`src/rtl/lieat_ifu_ibuf_if.sv`:
```
`default_nettype none
// ============================================================================
//  Module      : lieat_ifu_ibuf_if
//  Description : Instruction handshake bundle (valid/ready plus pc, inst and
//                predict flag) shared by the IFU fetch side and the IDU side.
//  Revision    : 1.0 - initial release
// ============================================================================
interface lieat_ifu_ibuf_if #(
    parameter int XLEN = 32
);
    logic            valid;
    logic            ready;
    logic [XLEN-1:0] pc;
    logic [XLEN-1:0] inst;
    logic            prdt_taken;

    // Producer of instructions drives valid and payload, consumer drives ready.
    modport master (output valid, output pc, output inst, output prdt_taken, input ready);
    modport slave  (input valid, input pc, input inst, input prdt_taken, output ready);
endinterface
`default_nettype wire

```
`src/rtl/lieat_ifu_ibuf.sv`:
```
`default_nettype none
// ============================================================================
//  Module      : lieat_ifu_ibuf
//  Description : DEPTH-entry in-order instruction buffer between the fetch
//                response and the IDU. Flush drops all buffered entries.
//  Revision    : 1.0 - initial release
// ============================================================================
module lieat_ifu_ibuf #(
    parameter int XLEN  = 32,
    parameter int DEPTH = 4,
    parameter int PTR_W = $clog2(DEPTH)
) (
    input  wire                  clock,
    input  wire                  reset,
    lieat_ifu_ibuf_if.slave      if_i,
    lieat_ifu_ibuf_if.master     id_i,
    input  wire                  flush_req,
    output logic [PTR_W:0]       ibuf_count,
    output logic                 ibuf_empty
);

    localparam logic [PTR_W:0] c_PTR_ONE = {{PTR_W{1'b0}}, 1'b1};

    // Pointers carry an extra wrap bit so full and empty are distinguishable.
    logic [PTR_W:0]   r_wr_ptr;
    logic [PTR_W:0]   r_rd_ptr;
    logic [XLEN-1:0]  r_pc_mem   [DEPTH];
    logic [XLEN-1:0]  r_inst_mem [DEPTH];
    logic [DEPTH-1:0] r_prdt_mem;

    logic             w_empty;
    logic             w_full;
    logic             w_push;
    logic             w_pop;
    logic [PTR_W-1:0] w_wr_idx;
    logic [PTR_W-1:0] w_rd_idx;

    // Occupancy decode and handshake qualification; flush gates both sides.
    always_comb begin
        w_wr_idx = r_wr_ptr[PTR_W-1:0];
        w_rd_idx = r_rd_ptr[PTR_W-1:0];
        w_empty  = (r_wr_ptr == r_rd_ptr);
        w_full   = (w_wr_idx == w_rd_idx) && (r_wr_ptr[PTR_W] != r_rd_ptr[PTR_W]);
        w_push   = if_i.valid && !w_full && !flush_req;
        w_pop    = !w_empty && !flush_req && id_i.ready;
    end

    // The full case never accepts, even alongside a pop, to keep ready
    // independent of the IDU's ready.
    assign if_i.ready      = !w_full && !flush_req;
    assign id_i.valid      = !w_empty && !flush_req;
    assign id_i.pc         = r_pc_mem[w_rd_idx];
    assign id_i.inst       = r_inst_mem[w_rd_idx];
    assign id_i.prdt_taken = r_prdt_mem[w_rd_idx];
    assign ibuf_count      = r_wr_ptr - r_rd_ptr;
    assign ibuf_empty      = w_empty;

    // Pointer update: a flush snaps the read pointer onto the write pointer,
    // which cannot move in the same cycle because push is gated by flush.
    always_ff @(posedge clock or posedge reset) begin
        if (reset) begin
            r_wr_ptr <= '0;
            r_rd_ptr <= '0;
        end else begin
            if (w_push) begin
                r_wr_ptr <= r_wr_ptr + c_PTR_ONE;
            end
            if (flush_req) begin
                r_rd_ptr <= r_wr_ptr;
            end else if (w_pop) begin
                r_rd_ptr <= r_rd_ptr + c_PTR_ONE;
            end
        end
    end

    // Entry storage; flushed entries stay in place but are never presented.
    always_ff @(posedge clock or posedge reset) begin
        if (reset) begin
            for (int i = 0; i < DEPTH; i++) begin
                r_pc_mem[i]   <= '0;
                r_inst_mem[i] <= '0;
            end
            r_prdt_mem <= '0;
        end else if (w_push) begin
            r_pc_mem[w_wr_idx]   <= if_i.pc;
            r_inst_mem[w_wr_idx] <= if_i.inst;
            r_prdt_mem[w_wr_idx] <= if_i.prdt_taken;
        end
    end

endmodule
`default_nettype wire
```
`src/flat_wrapper.sv`:
```
// flat-port wrapper written by rule: the top's interface ports become plain ports
module lieat_ifu_ibuf_flat 
#(
    parameter int XLEN  = 32,
    parameter int DEPTH = 4,
    parameter int PTR_W = $clog2(DEPTH)
)
  (clock, reset, flush_req, ibuf_count, ibuf_empty, if_i_valid, if_i_pc, if_i_inst, if_i_prdt_taken, if_i_ready, id_i_valid, id_i_pc, id_i_inst, id_i_prdt_taken, id_i_ready);
  lieat_ifu_ibuf_if #(.XLEN(XLEN)) if_i_i ();
  lieat_ifu_ibuf_if #(.XLEN(XLEN)) id_i_i ();
  input  wire clock;
  input  wire reset;
  input  wire flush_req;
  output logic [PTR_W:0] ibuf_count;
  output logic ibuf_empty;
  input wire logic [$bits(if_i_i.valid)-1:0] if_i_valid;
  input wire logic [$bits(if_i_i.pc)-1:0] if_i_pc;
  input wire logic [$bits(if_i_i.inst)-1:0] if_i_inst;
  input wire logic [$bits(if_i_i.prdt_taken)-1:0] if_i_prdt_taken;
  output wire logic [$bits(if_i_i.ready)-1:0] if_i_ready;
  output wire logic [$bits(id_i_i.valid)-1:0] id_i_valid;
  output wire logic [$bits(id_i_i.pc)-1:0] id_i_pc;
  output wire logic [$bits(id_i_i.inst)-1:0] id_i_inst;
  output wire logic [$bits(id_i_i.prdt_taken)-1:0] id_i_prdt_taken;
  input wire logic [$bits(id_i_i.ready)-1:0] id_i_ready;
  assign if_i_i.valid = if_i_valid;
  assign if_i_i.pc = if_i_pc;
  assign if_i_i.inst = if_i_inst;
  assign if_i_i.prdt_taken = if_i_prdt_taken;
  assign if_i_ready = if_i_i.ready;
  assign id_i_valid = id_i_i.valid;
  assign id_i_pc = id_i_i.pc;
  assign id_i_inst = id_i_i.inst;
  assign id_i_prdt_taken = id_i_i.prdt_taken;
  assign id_i_i.ready = id_i_ready;
  lieat_ifu_ibuf #(.XLEN(XLEN), .DEPTH(DEPTH), .PTR_W(PTR_W)) u_core (.clock(clock), .reset(reset), .if_i(if_i_i), .id_i(id_i_i), .flush_req(flush_req), .ibuf_count(ibuf_count), .ibuf_empty(ibuf_empty));
endmodule
```
`config.mk`:
```
export PLATFORM = asap7
export DESIGN_NAME = lieat_ifu_ibuf_flat
export DESIGN_NICKNAME = d
export VERILOG_FILES = /design/src/rtl/lieat_ifu_ibuf_if.sv /design/src/rtl/lieat_ifu_ibuf.sv /design/src/flat_wrapper.sv
export SDC_FILE = /design/constraint.sdc
export NUM_CORES = 1
export LEC_CHECK = 0
export BUFFER_PORTS_ARGS = -buffer_cell BUFx2_ASAP7_75t_R
export CAP_MARGIN = 10
export CORE_ASPECT_RATIO = 0.8
export CORE_MARGIN = 1
export CORE_UTILIZATION = 50
export CORNER = WC
export DETAILED_ROUTE_END_ITERATION = 8
export PLACE_DENSITY = 0.72
export RECOVER_POWER = 50
export SLEW_MARGIN = 30
export SYNTH_ARGS = -nofsm -noshare
export SYNTH_HDL_FRONTEND = slang
export SYNTH_SLANG_ARGS = --single-unit
```
`constraint.sdc`:
```
# times in ps, capacitances in fF
create_clock -name clock -period 2440 [get_ports clock]
set_input_delay 244 -clock clock [delete_from_list [all_inputs] [get_ports clock]]
set_output_delay 244 -clock clock [all_outputs]
set_load 5 [all_outputs]
```
==> results.yml, run 1 <==
run_status:
  outcome: "finished, violations left"
  violations: "slew limit"
pwr:
  ir_drop_v: 0.0009021
  p_per_area_nw_per_um2: 2754
  cellLeakagePower_nw: 2208
setup_path:
  rrSetupSlack_ps: 1529
  critPathLaunch: "reset"
  r2r_start: "u_core.r_rd_ptr[0]$_DFFE_PP0P_"
  crit_arrival_ps: 1136
  r2r_end: "u_core.r_inst_mem[86]$_DFFE_PP0P_"
  reg2reg_depth: 7
  cp.required_ps: 2582
  startpoint_type: "input port"
  worst-path-max-fanout: 38
  crit_end: "u_core.r_pc_mem[82]$_DFFE_PP0P_"
  critPathKind: "input port to async pin"
  crit_path_end_kind: "async pin"
clocking:
  ctsLongestPathBuffers: 3
  cts_setup_buffers: 0
  htree_num_levels: 1
  worstSkewPairLatency_ps: 121
  clkTransAtPathRegs_ps: 26
  ctsHoldBuffers: 0
  cts_tree: "built"
  cts_root_buffer: "BUFx8"
  cts_resized: 0
  clock_sinks: 266
  cts_buffers: 16
sta:
  clock_skew_ps: 10.87
  rsz0062_at_grt: "false"
  whs_ps: 105.1
  tightest_slew_ps: 563.5
  setup_violations: 0
  finalSetupTns_ps: 0
  max_slew_margin_pct: -76.08
  period_share_pct: 40.73
  fin_crit_ps: 993.8
  layout_setup_ws_ps: 1446
  maxSlewViolCount: 173
  hold_viol_final: 0
  fmax_mhz: 1006
synth:
  syn_inst: 1552
  synth_seq_cells: 266
  syn_area_um2: 207.3
  synth.avg_cell_area_um2: 0.1335
  yosysWarningCount: 1
  seq_area_frac_synth_pct: 48.65
  synth_cell_types: 24
layout:
  fillers: 2209
  layout.cells.non_filler: 2036
  seq_area_um2: 100.8
  nets: 1964
  layout-drive-gt1-share_pct: 29.28
  multi_input_area_um2: 84.17
  syn2layout_area_growth_pct: 13.78
  diodes: 0
drt:
  drt_wl_total_um: 4746
  routedWlPerCell_um: 2.331
  drc: 0
  antenna_left: 0
  drtIter0Drc: 451
  first_pass_iters: 4
  via_per_inst: 7.529
  via_count: 15330
global_route:
  grt_overflow_total: 0
  grt_max_degree: 102
  grt_pass1_vias: 13630
  grtUsageTotal_pct: 11.21
  grt_pass1_wl_um: 7321
floorplanning:
  row_count: 67
  io-pin-count: 141
  die_area_um2: 500.4
  fp.coreArea_um2: 411.3
  fp.dieH_um: 20.21
  initial_core_util_pct: 50.40
  die_w_um: 24.76
run:
  cap_violations: 0
place:
  dpl.hpwl_um: 2740
  place_worst_setup_slack_ps: 1489
  placedCellCount: 1992
  finalWeightedCongestion: 0.5542
  portBuffers: 140
worst_hold_path:
  min_path_type: "flop to flop"
==> cells in the mapped netlist <==
master	n	area share, %
AO21x1	132	5.6
DFFASRHQNx1	266	49
AO22x1	1	0.063
TIEHIx1	1	0.021
XNOR2x1	1	0.084
INVx1	269	5.7
BUFx2	112	3.9
OR4x1	6	0.30
AND2x2	1	0.042
XNOR2x2	7	0.54
OA211x2	66	3.7
NAND2x1	68	2.9
FAx1	1	0.098
AND3x1	2	0.084
OA31x2	1	0.11
XOR2x2	1	0.077
OR3x1	262	11
BUFx6f	8	0.56
XOR2x1	1	0.084
OA21x2	261	13
NOR2x2	1	0.070
BUFx3	12	0.51
INVx2	1	0.028
NOR2x1	71	3.0
==> flip-flops by register name (all words and copies together), names as in the netlist <==
| name | cells |
|---|---|
| u_core.r_pc_mem | 128 |
| u_core.r_rd_ptr | 3 |
| u_core.r_prdt_mem | 4 |
| u_core.r_wr_ptr | 3 |
| u_core.r_inst_mem | 128 |
==> final cells by class <==
type | count | area share [%]
well taps | 134 | 1.657
inverters | 270 | 5.033
repair buffers | 190 | 7.135
multi-input cells | 883 | 35.69
clock buffers | 25 | 2.727
flip-flops and latches | 266 | 42.76
tie cells | 266 | 4.934
clock inverters | 2 | 0.06183
==> worst min path at each step <==
stage	from	endpoint	slack, ps	depth (start not counted)
after floorplan	u_core.r_pc_mem[0]$_DFFE_PP0P_	u_core.r_pc_mem[0]$_DFFE_PP0P_	103	2
after global placement	u_core.r_pc_mem[23]$_DFFE_PP0P_	u_core.r_pc_mem[23]$_DFFE_PP0P_	105	2
after detailed placement	u_core.r_pc_mem[25]$_DFFE_PP0P_	u_core.r_pc_mem[25]$_DFFE_PP0P_	105	2
after CTS	u_core.r_pc_mem[25]$_DFFE_PP0P_	u_core.r_pc_mem[25]$_DFFE_PP0P_	105	2
after global routing	u_core.r_pc_mem[118]$_DFFE_PP0P_	u_core.r_pc_mem[118]$_DFFE_PP0P_	107	2
final	u_core.r_pc_mem[126]$_DFFE_PP0P_	u_core.r_pc_mem[126]$_DFFE_PP0P_	105	2
==> cells by family (layout without fill, tap and decap cells) <==
group                      after synthesis  after routing  share of synthesized area [%]
and+or+nand+nor                        411            411                          17.42
adders and majority gates                1              1                        0.09849
xor gates and xnor gates                10             10                         0.7879
other                                    1            266                        0.02110
buffers and inverters                  402            487                          10.71
AOI/OAI and AO/OA                      461            461                          22.31
DFF                                    266            266                          48.65
==> power by group <==
| part | switching, mW | internal (mW) | leakage, nW |
|---|---|---|---|
| clock network | 0.0353 | 0.0431 | 139 |
| logic | 0.193 | 0.163 | 1370 |
| registers | 0.0274 | 0.185 | 696 |
| total | 0.256 | 0.391 | 2210 |
==> cells in the final DEF, fill, tap and decap left out <==
| master | n |
|---|---|
| BUFx8 | 6 |
| BUFx2 | 156 |
| OA211x2 | 66 |
| BUFx4f | 2 |
| XOR2x2 | 1 |
| OA31x2 | 1 |
| INVx1 | 268 |
| AND2x2 | 1 |
| TIEHIx1 | 266 |
| AO21x1 | 132 |
| AO22x1 | 1 |
| XOR2x1 | 1 |
| NOR2x2 | 1 |
| DFFASRHQNx1 | 266 |
| XNOR2x1 | 1 |
| NAND2x1 | 68 |
| BUFx3 | 6 |
| OR4x1 | 6 |
| AND3x1 | 2 |
| BUFx4 | 3 |
| NOR2x1 | 71 |
| BUFx16f | 18 |
| FAx1 | 1 |
| BUFx5 | 7 |
| INVx3 | 2 |
| INVx2 | 1 |
| OR3x1 | 262 |
| BUFx10 | 4 |
| BUFx12f | 4 |
| XNOR2x2 | 7 |
| OA21x2 | 261 |
| BUFx6f | 9 |
| INVx4 | 1 |
==> through the flow <==
step                      util (%)  power [mW]  instance area, µm²
final                        57.34      0.6493               235.8
after global routing         57.34      0.6718               235.8
after CTS                    56.71      0.6435               233.2
after detailed placement     55.11      0.5646               226.6
after global placement       54.66      0.5601               224.8
after floorplan                  -      0.5116               218.8
==> routing by layer <==
layer / share of wire, % / vias to the layer above / wire (µm) / global-route usage (%)
M1: - / 5476 / - / -
M4: 12 / 128 / 592 / 2.281
M5: 3.4 / 0 / 160 / 2.364
M3: 47 / 1149 / 2234 / 21.64
M2: 37 / 8576 / 1759 / 28.84
M7: 0 / - / 0 / 0
M6: 0 / 0 / 0 / 0
==> worst max-delay path, stage by stage <==
cell and delay [ps]:
BUFx2 24, INVx1 126, BUFx2 129, BUFx2 159, BUFx4 90, BUFx2 111, BUFx2 91, BUFx2 136
(Power assumes the default switching activity.)
==> inputs of run 2 (changes only) <==
--- a/config.mk
+++ b/config.mk
@@ -12,7 +12,7 @@
 export CORE_UTILIZATION = 50
 export CORNER = WC
 export DETAILED_ROUTE_END_ITERATION = 8
-export PLACE_DENSITY = 0.72
+export PLACE_DENSITY = 0.74
 export RECOVER_POWER = 50
 export SLEW_MARGIN = 30
 export SYNTH_ARGS = -nofsm -noshare
==> constraint.sdc (replaced) <==
# times in ps, capacitances in fF
create_clock -name clock -period 850 [get_ports clock]
set_input_delay 85 -clock clock [delete_from_list [all_inputs] [get_ports clock]]
set_output_delay 85 -clock clock [all_outputs]
set_load 5 [all_outputs]
==> run 2 against run 1 <==
Hold slack lost 80 ps; the flow now finishes without violations; critical path depth fell by 3; die area stayed put; largest power group unchanged; clock power rose to 2.8 times the previous value; critical path type is now flop to output port; via count down 0.66%; flip-flop and latch count unchanged; count of clock-buffer cells in the layout decreased by 2; critical endpoint is now if_i_ready; register-to-register slack got worse by 1300 ps; combinational power rose to 2.8 times the previous value.
==> results.yml, run 2 (synthesis results as in run 1) <==
floorplanning:
  initial_core_util_pct: 50.40
  die_w_um: 24.76
  io-pin-count: 141
  fp.coreArea_um2: 411.3
  row_count: 67
  fp.dieH_um: 20.21
  die_area_um2: 500.4
global_route:
  m4_usage_pct: 2.196
  grt_max_degree: 82
  top_usage_layer: "M2"
  grtUsagem2_pct: 28.37
  grt_pass1_vias: 13730
  grtUsageTotal_pct: 11.03
  grt_pass1_wl_um: 7250
  m3_usage_pct: 21.24
  grt_overflow_total: 0
pwr:
  p_per_area_nw_per_um2: 7848
  cellLeakagePower_nw: 2188
  fin_total_pwr_mw: 1.845
  ir_drop_v: 0.002745
clocking:
  cts_resized: 0
  ctsLongestPathBuffers: 3
  cts_buffers: 16
  clock_sinks: 266
  clkTransAtPathRegs_ps: 23
  cts_tree: "built"
  cts_root_buffer: "BUFx8"
  cts_setup_buffers: 0
  htree_num_levels: 1
  ctsHoldBuffers: 0
  worstSkewPairLatency_ps: 120
layout:
  fillers: 2249
  nets: 1961
  final_cell_mix: "INVx1, DFFASRHQNx1, TIEHIx1, OR3x1, OA21x2"
  diodes: 0
  fin_util_pct: 57.15
  layout_commonest_cell: "INVx1"
  largestRegisters: "u_core.r_inst_mem x128, u_core.r_pc_mem x128, u_core.r_prdt_mem x4"
  layout-drive-gt1-share_pct: 29.12
  syn2layout_area_growth_pct: 13.41
  seq_area_um2: 100.8
  multi_input_area_um2: 84.11
place:
  finalWeightedCongestion: 0.5465
  dpl.hpwl_um: 2730
  portBuffers: 140
  place_worst_setup_slack_ps: 222.8
sta:
  clock_skew_ps: 10.03
  max_slew_margin_pct: 6.542
  finalSetupTns_ps: 0
  tightest_slew_ps: 299.1
  setup_violations: 0
  period_share_pct: 87.90
  whs_ps: 25.23
  fmax_mhz: 1338
  rsz0062_at_grt: "false"
  fin_crit_ps: 747.2
  maxSlewViolCount: 0
  layout_setup_ws_ps: 102.8
  hold_viol_final: 0
drt:
  drc: 0
  via_count: 15230
  antenna_left: 0
  drt_wl_total_um: 4641
  first_pass_iters: 4
  routedWlPerCell_um: 2.283
  drtIter0Drc: 389
  via_per_inst: 7.490
setup_path:
  critPathKind: "flop to output port"
  worst-path-max-fanout: 39
  crit_path_end_kind: "output port"
  crit_arrival_ps: 662
  cp.required_ps: 765
  reg2reg_depth: 6
  startpoint_type: "flop"
worst_hold_path:
  hold_depth: 2
  min_path_type: "input port to flop"
run_status:
  outcome: "complete, no violations"
run:
  cap_violations: 0
==> run 2: cell count changes in the layout (fill, tap and decap cells not counted), moves of 2 or more <==
cell / before / now
BUFx12: 0 / 2
BUFx2: 156 / 160
BUFx3: 6 / 4
BUFx4: 3 / 0
BUFx5: 7 / 11
BUFx6f: 9 / 2
==> run 2: routing by layer <==
| metal | wire length [µm] | part of all wire [%] |
|---|---|---|
| M4 | 562 | 12 |
| M3 | 2176 | 47 |
| M5 | 173 | 3.7 |
| M6 | 0 | 0 |
| M2 | 1729 | 37 |
| M7 | 0 | 0 |
==> run 2: critical path: stages (launching register included) <==
cell and delay [ps]:
DFFASRHQNx1 127, XNOR2x1 53, AND3x1 116, BUFx2 144, NOR2x1 42, BUFx2 52
==> run 2: final timing paths <==
check                                               start                                  to  slack [ps]
setup reg to reg           u_core.r_rd_ptr[0]$_DFFE_PP0P_  u_core.r_inst_mem[117]$_DFFE_PP0P_         204
hold reg to reg            u_core.r_pc_mem[1]$_DFFE_PP0P_      u_core.r_pc_mem[1]$_DFFE_PP0P_         105
max in group asynchronous                           reset     u_core.r_pc_mem[23]$_DFFE_PP0P_         124
setup / recovery           u_core.r_rd_ptr[0]$_DFFE_PP0P_                          if_i_ready         103
hold / removal                                  flush_req      u_core.r_rd_ptr[1]$_DFFE_PP0P_          25
min in group asynchronous                           reset   u_core.r_inst_mem[83]$_DFFE_PP0P_          69
==> run 2: cell type report <==
type / instances / share of cell area (%)
Clock buffer: 23 / 2.574
Clock inverter: 4 / 0.1427
Inverter: 270 / 5.043
Multi-Input combinational cell: 883 / 35.79
Sequential cell: 266 / 42.90
Tap cell: 134 / 1.662
Tie cell: 266 / 4.950
Timing Repair Buffer: 187 / 6.941
==> run 2: power by group <==
group	leakage (nW)	internal, mW	total [mW]	switching [mW]
Clock	134	0.118	0.219	0.101
Sequential	696	0.530	0.611	0.0800
Combinational	1360	0.463	1.01	0.550
Total	2190	1.11	1.84	0.731
==> run 2: stage by stage <==
step,instances,cell area (µm²)
floorplan,1817,218.9
global placement,1984,225.1
detailed placement,1993,226.9
CTS,2020,233.3
global route,2033,235.0
finish,2033,235.0
==> inputs of run 3 (changes only) <==
--- a/config.mk
+++ b/config.mk
@@ -12,6 +12,7 @@
 export CORE_UTILIZATION = 50
 export CORNER = WC
 export DETAILED_ROUTE_END_ITERATION = 8
+export MAX_ROUTING_LAYER = M5
 export PLACE_DENSITY = 0.74
 export RECOVER_POWER = 50
 export SLEW_MARGIN = 30
==> run 3 against run 2 <==
The flow now finishes with violations (slew limit); via count about the same; clock skew is 0.22 ps higher; total power rose by 1.1%; critical path depth up 3; global-route usage increased by 3.3 points; register-to-register slack better by 19 ps; die area stayed put; maximum frequency shrank 4.6%; setup slack worse by 36 ps; routed wire length unchanged; non-clock buffer count decreased by 7; combinational power is essentially flat; critical endpoint is now id_i_inst[22]; largest power group unchanged.
==> results.yml, run 3 (synthesis results as in run 1) <==
run:
  cap_violations: 0
pwr:
  p_int_mw: 1.128
  ir_drop_v: 0.003060
  p_per_area_nw_per_um2: 7944
  power.net_switching_uw: 734.3
  pwr-share-comb_pct: 55.3
  pwr-share-clk_pct: 12.0
  power_switching_share_pct: 39.38
  cellLeakagePower_nw: 2196
  p_seq_share_pct: 32.7
layout:
  syn2layout_area_growth_pct: 13.27
  nets: 1954
  layout-drive-gt1-share_pct: 28.95
  layout_commonest_cell: "INVx1"
  fin_util_pct: 57.09
  final_cell_mix: "INVx1, DFFASRHQNx1, TIEHIx1, OR3x1, OA21x2"
  largestRegisters: "u_core.r_inst_mem x128, u_core.r_pc_mem x128, u_core.r_prdt_mem x4"
  diodes: 0
setup_path:
  worst-path-max-fanout: 73
  critPathKind: "flop to output port"
  crit_arrival_ps: 698
  cp.required_ps: 765
  crit_path_end_kind: "output port"
  startpoint_type: "flop"
floorplanning:
  fp.coreArea_um2: 411.3
  initial_core_util_pct: 50.40
  row_count: 67
  io-pin-count: 141
  die_area_um2: 500.4
  fp.dieH_um: 20.21
  die_w_um: 24.76
drt:
  wl_m2_um: 1726
  drc: 0
  via_count: 15240
  first_pass_iters: 4
  antenna_left: 0
  dr_wl_m3_um: 2186
  dr_wl_m4_um: 571
  drtIter0Drc: 315
  drt_wl_total_um: 4641
  via_per_inst: 7.519
  routedWlPerCell_um: 2.290
sta:
  fin_crit_ps: 782.8
  rsz0062_at_grt: "false"
  maxSlewViolCount: 150
  finalSetupTns_ps: 0
  setup_violations: 0
  max_slew_margin_pct: -32.48
  layout_setup_ws_ps: 67.20
  hold_viol_final: 0
  fmax_mhz: 1277
  whs_ps: 24.15
  period_share_pct: 92.09
  clock_skew_ps: 10.25
  tightest_slew_ps: 423.9
place:
  dpl.hpwl_um: 2699
  finalWeightedCongestion: 0.5728
  place_worst_setup_slack_ps: 223.3
  portBuffers: 140
clocking:
  cts_root_buffer: "BUFx8"
  clkTransAtPathRegs_ps: 22
  ctsLongestPathBuffers: 3
  cts_tree: "built"
  htree_num_levels: 1
  clock_sinks: 266
  worstSkewPairLatency_ps: 121
  cts_buffers: 16
  cts_setup_buffers: 0
global_route:
  grtUsageTotal_pct: 14.37
  grt_pass1_wl_um: 7240
  grt_max_degree: 102
  grt_pass1_vias: 13820
  grt_overflow_total: 0
run_status:
  outcome: "finished, violations left"
  violations: "slew limit"
worst_hold_path:
  min_path_type: "input port to flop"
## run 3: cell type report
cell class / instances / area [µm²]
clock inverters: 2 / 0.1458
well taps: 134 / 3.907
multi-input cells: 883 / 84.17
inverters: 270 / 11.85
fillers: 2235 / 176.5
tie cells: 266 / 11.63
repair buffers: 180 / 15.78
clock buffers: 26 / 6.444
flip-flops and latches: 266 / 100.8
## run 3: worst paths after layout
path / startpoint / to / slack, ps / cells after the start
setup / recovery: u_core.r_rd_ptr[1]$_DFFE_PP0P_ / id_i_inst[22] / 67 / 8
hold / removal: flush_req / u_core.r_rd_ptr[1]$_DFFE_PP0P_ / 24 / 2
setup reg to reg: u_core.r_wr_ptr[0]$_DFFE_PP0P_ / u_core.r_inst_mem[108]$_DFFE_PP0P_ / 223 / 7
hold reg to reg: u_core.r_pc_mem[16]$_DFFE_PP0P_ / u_core.r_pc_mem[16]$_DFFE_PP0P_ / 105 / 2
max in group asynchronous: reset / u_core.r_pc_mem[86]$_DFFE_PP0P_ / 91 / 7
min in group asynchronous: reset / u_core.r_inst_mem[118]$_DFFE_PP0P_ / 90 / 3
## run 3: routing by layer
layer	global-route usage, %	share of wire [%]	up-vias
M1	-	-	5458
M2	27.85	37	8568
M3	21.52	47	1083
M4	2.466	12	131
M5	2.291	3.3	0
M6	-	0	0
M7	-	0	-
## run 3: power groups by stage
stage | Combinational (mW) | Sequential [mW] | Clock (mW)
finish | 1.03 | 0.609 | 0.224
global route | 1.08 | 0.617 | 0.234
CTS | 1.01 | 0.609 | 0.225
detailed placement | 1.01 | 0.615 | 0
global placement | 0.988 | 0.613 | 0
floorplan | 0.852 | 0.609 | 0
## run 3: repair_timing
action                                 in CTS  in global routing
resized for setup                           0                  0
endpoints found under the hold margin      25                  0
hold buffers                                1                  0
## run 3: per-stage QoR
step                power, mW  instances  area [µm²]
floorplan               1.461       1817       218.9
global placement        1.601       1982       225.0
detailed placement      1.624       1990       227.2
CTS                     1.848       2019       233.8
global route            1.927       2027       234.8
finish                  1.865       2027       234.8
## run 3: critical path: stages (launching register included)
cell,delay (ps)
DFFASRHQNx1,91
BUFx5,120
BUFx6f,77
BUFx16f,53
BUFx16f,46
NAND2x1,16
OA211x2,54
AO21x1,37
BUFx2,44
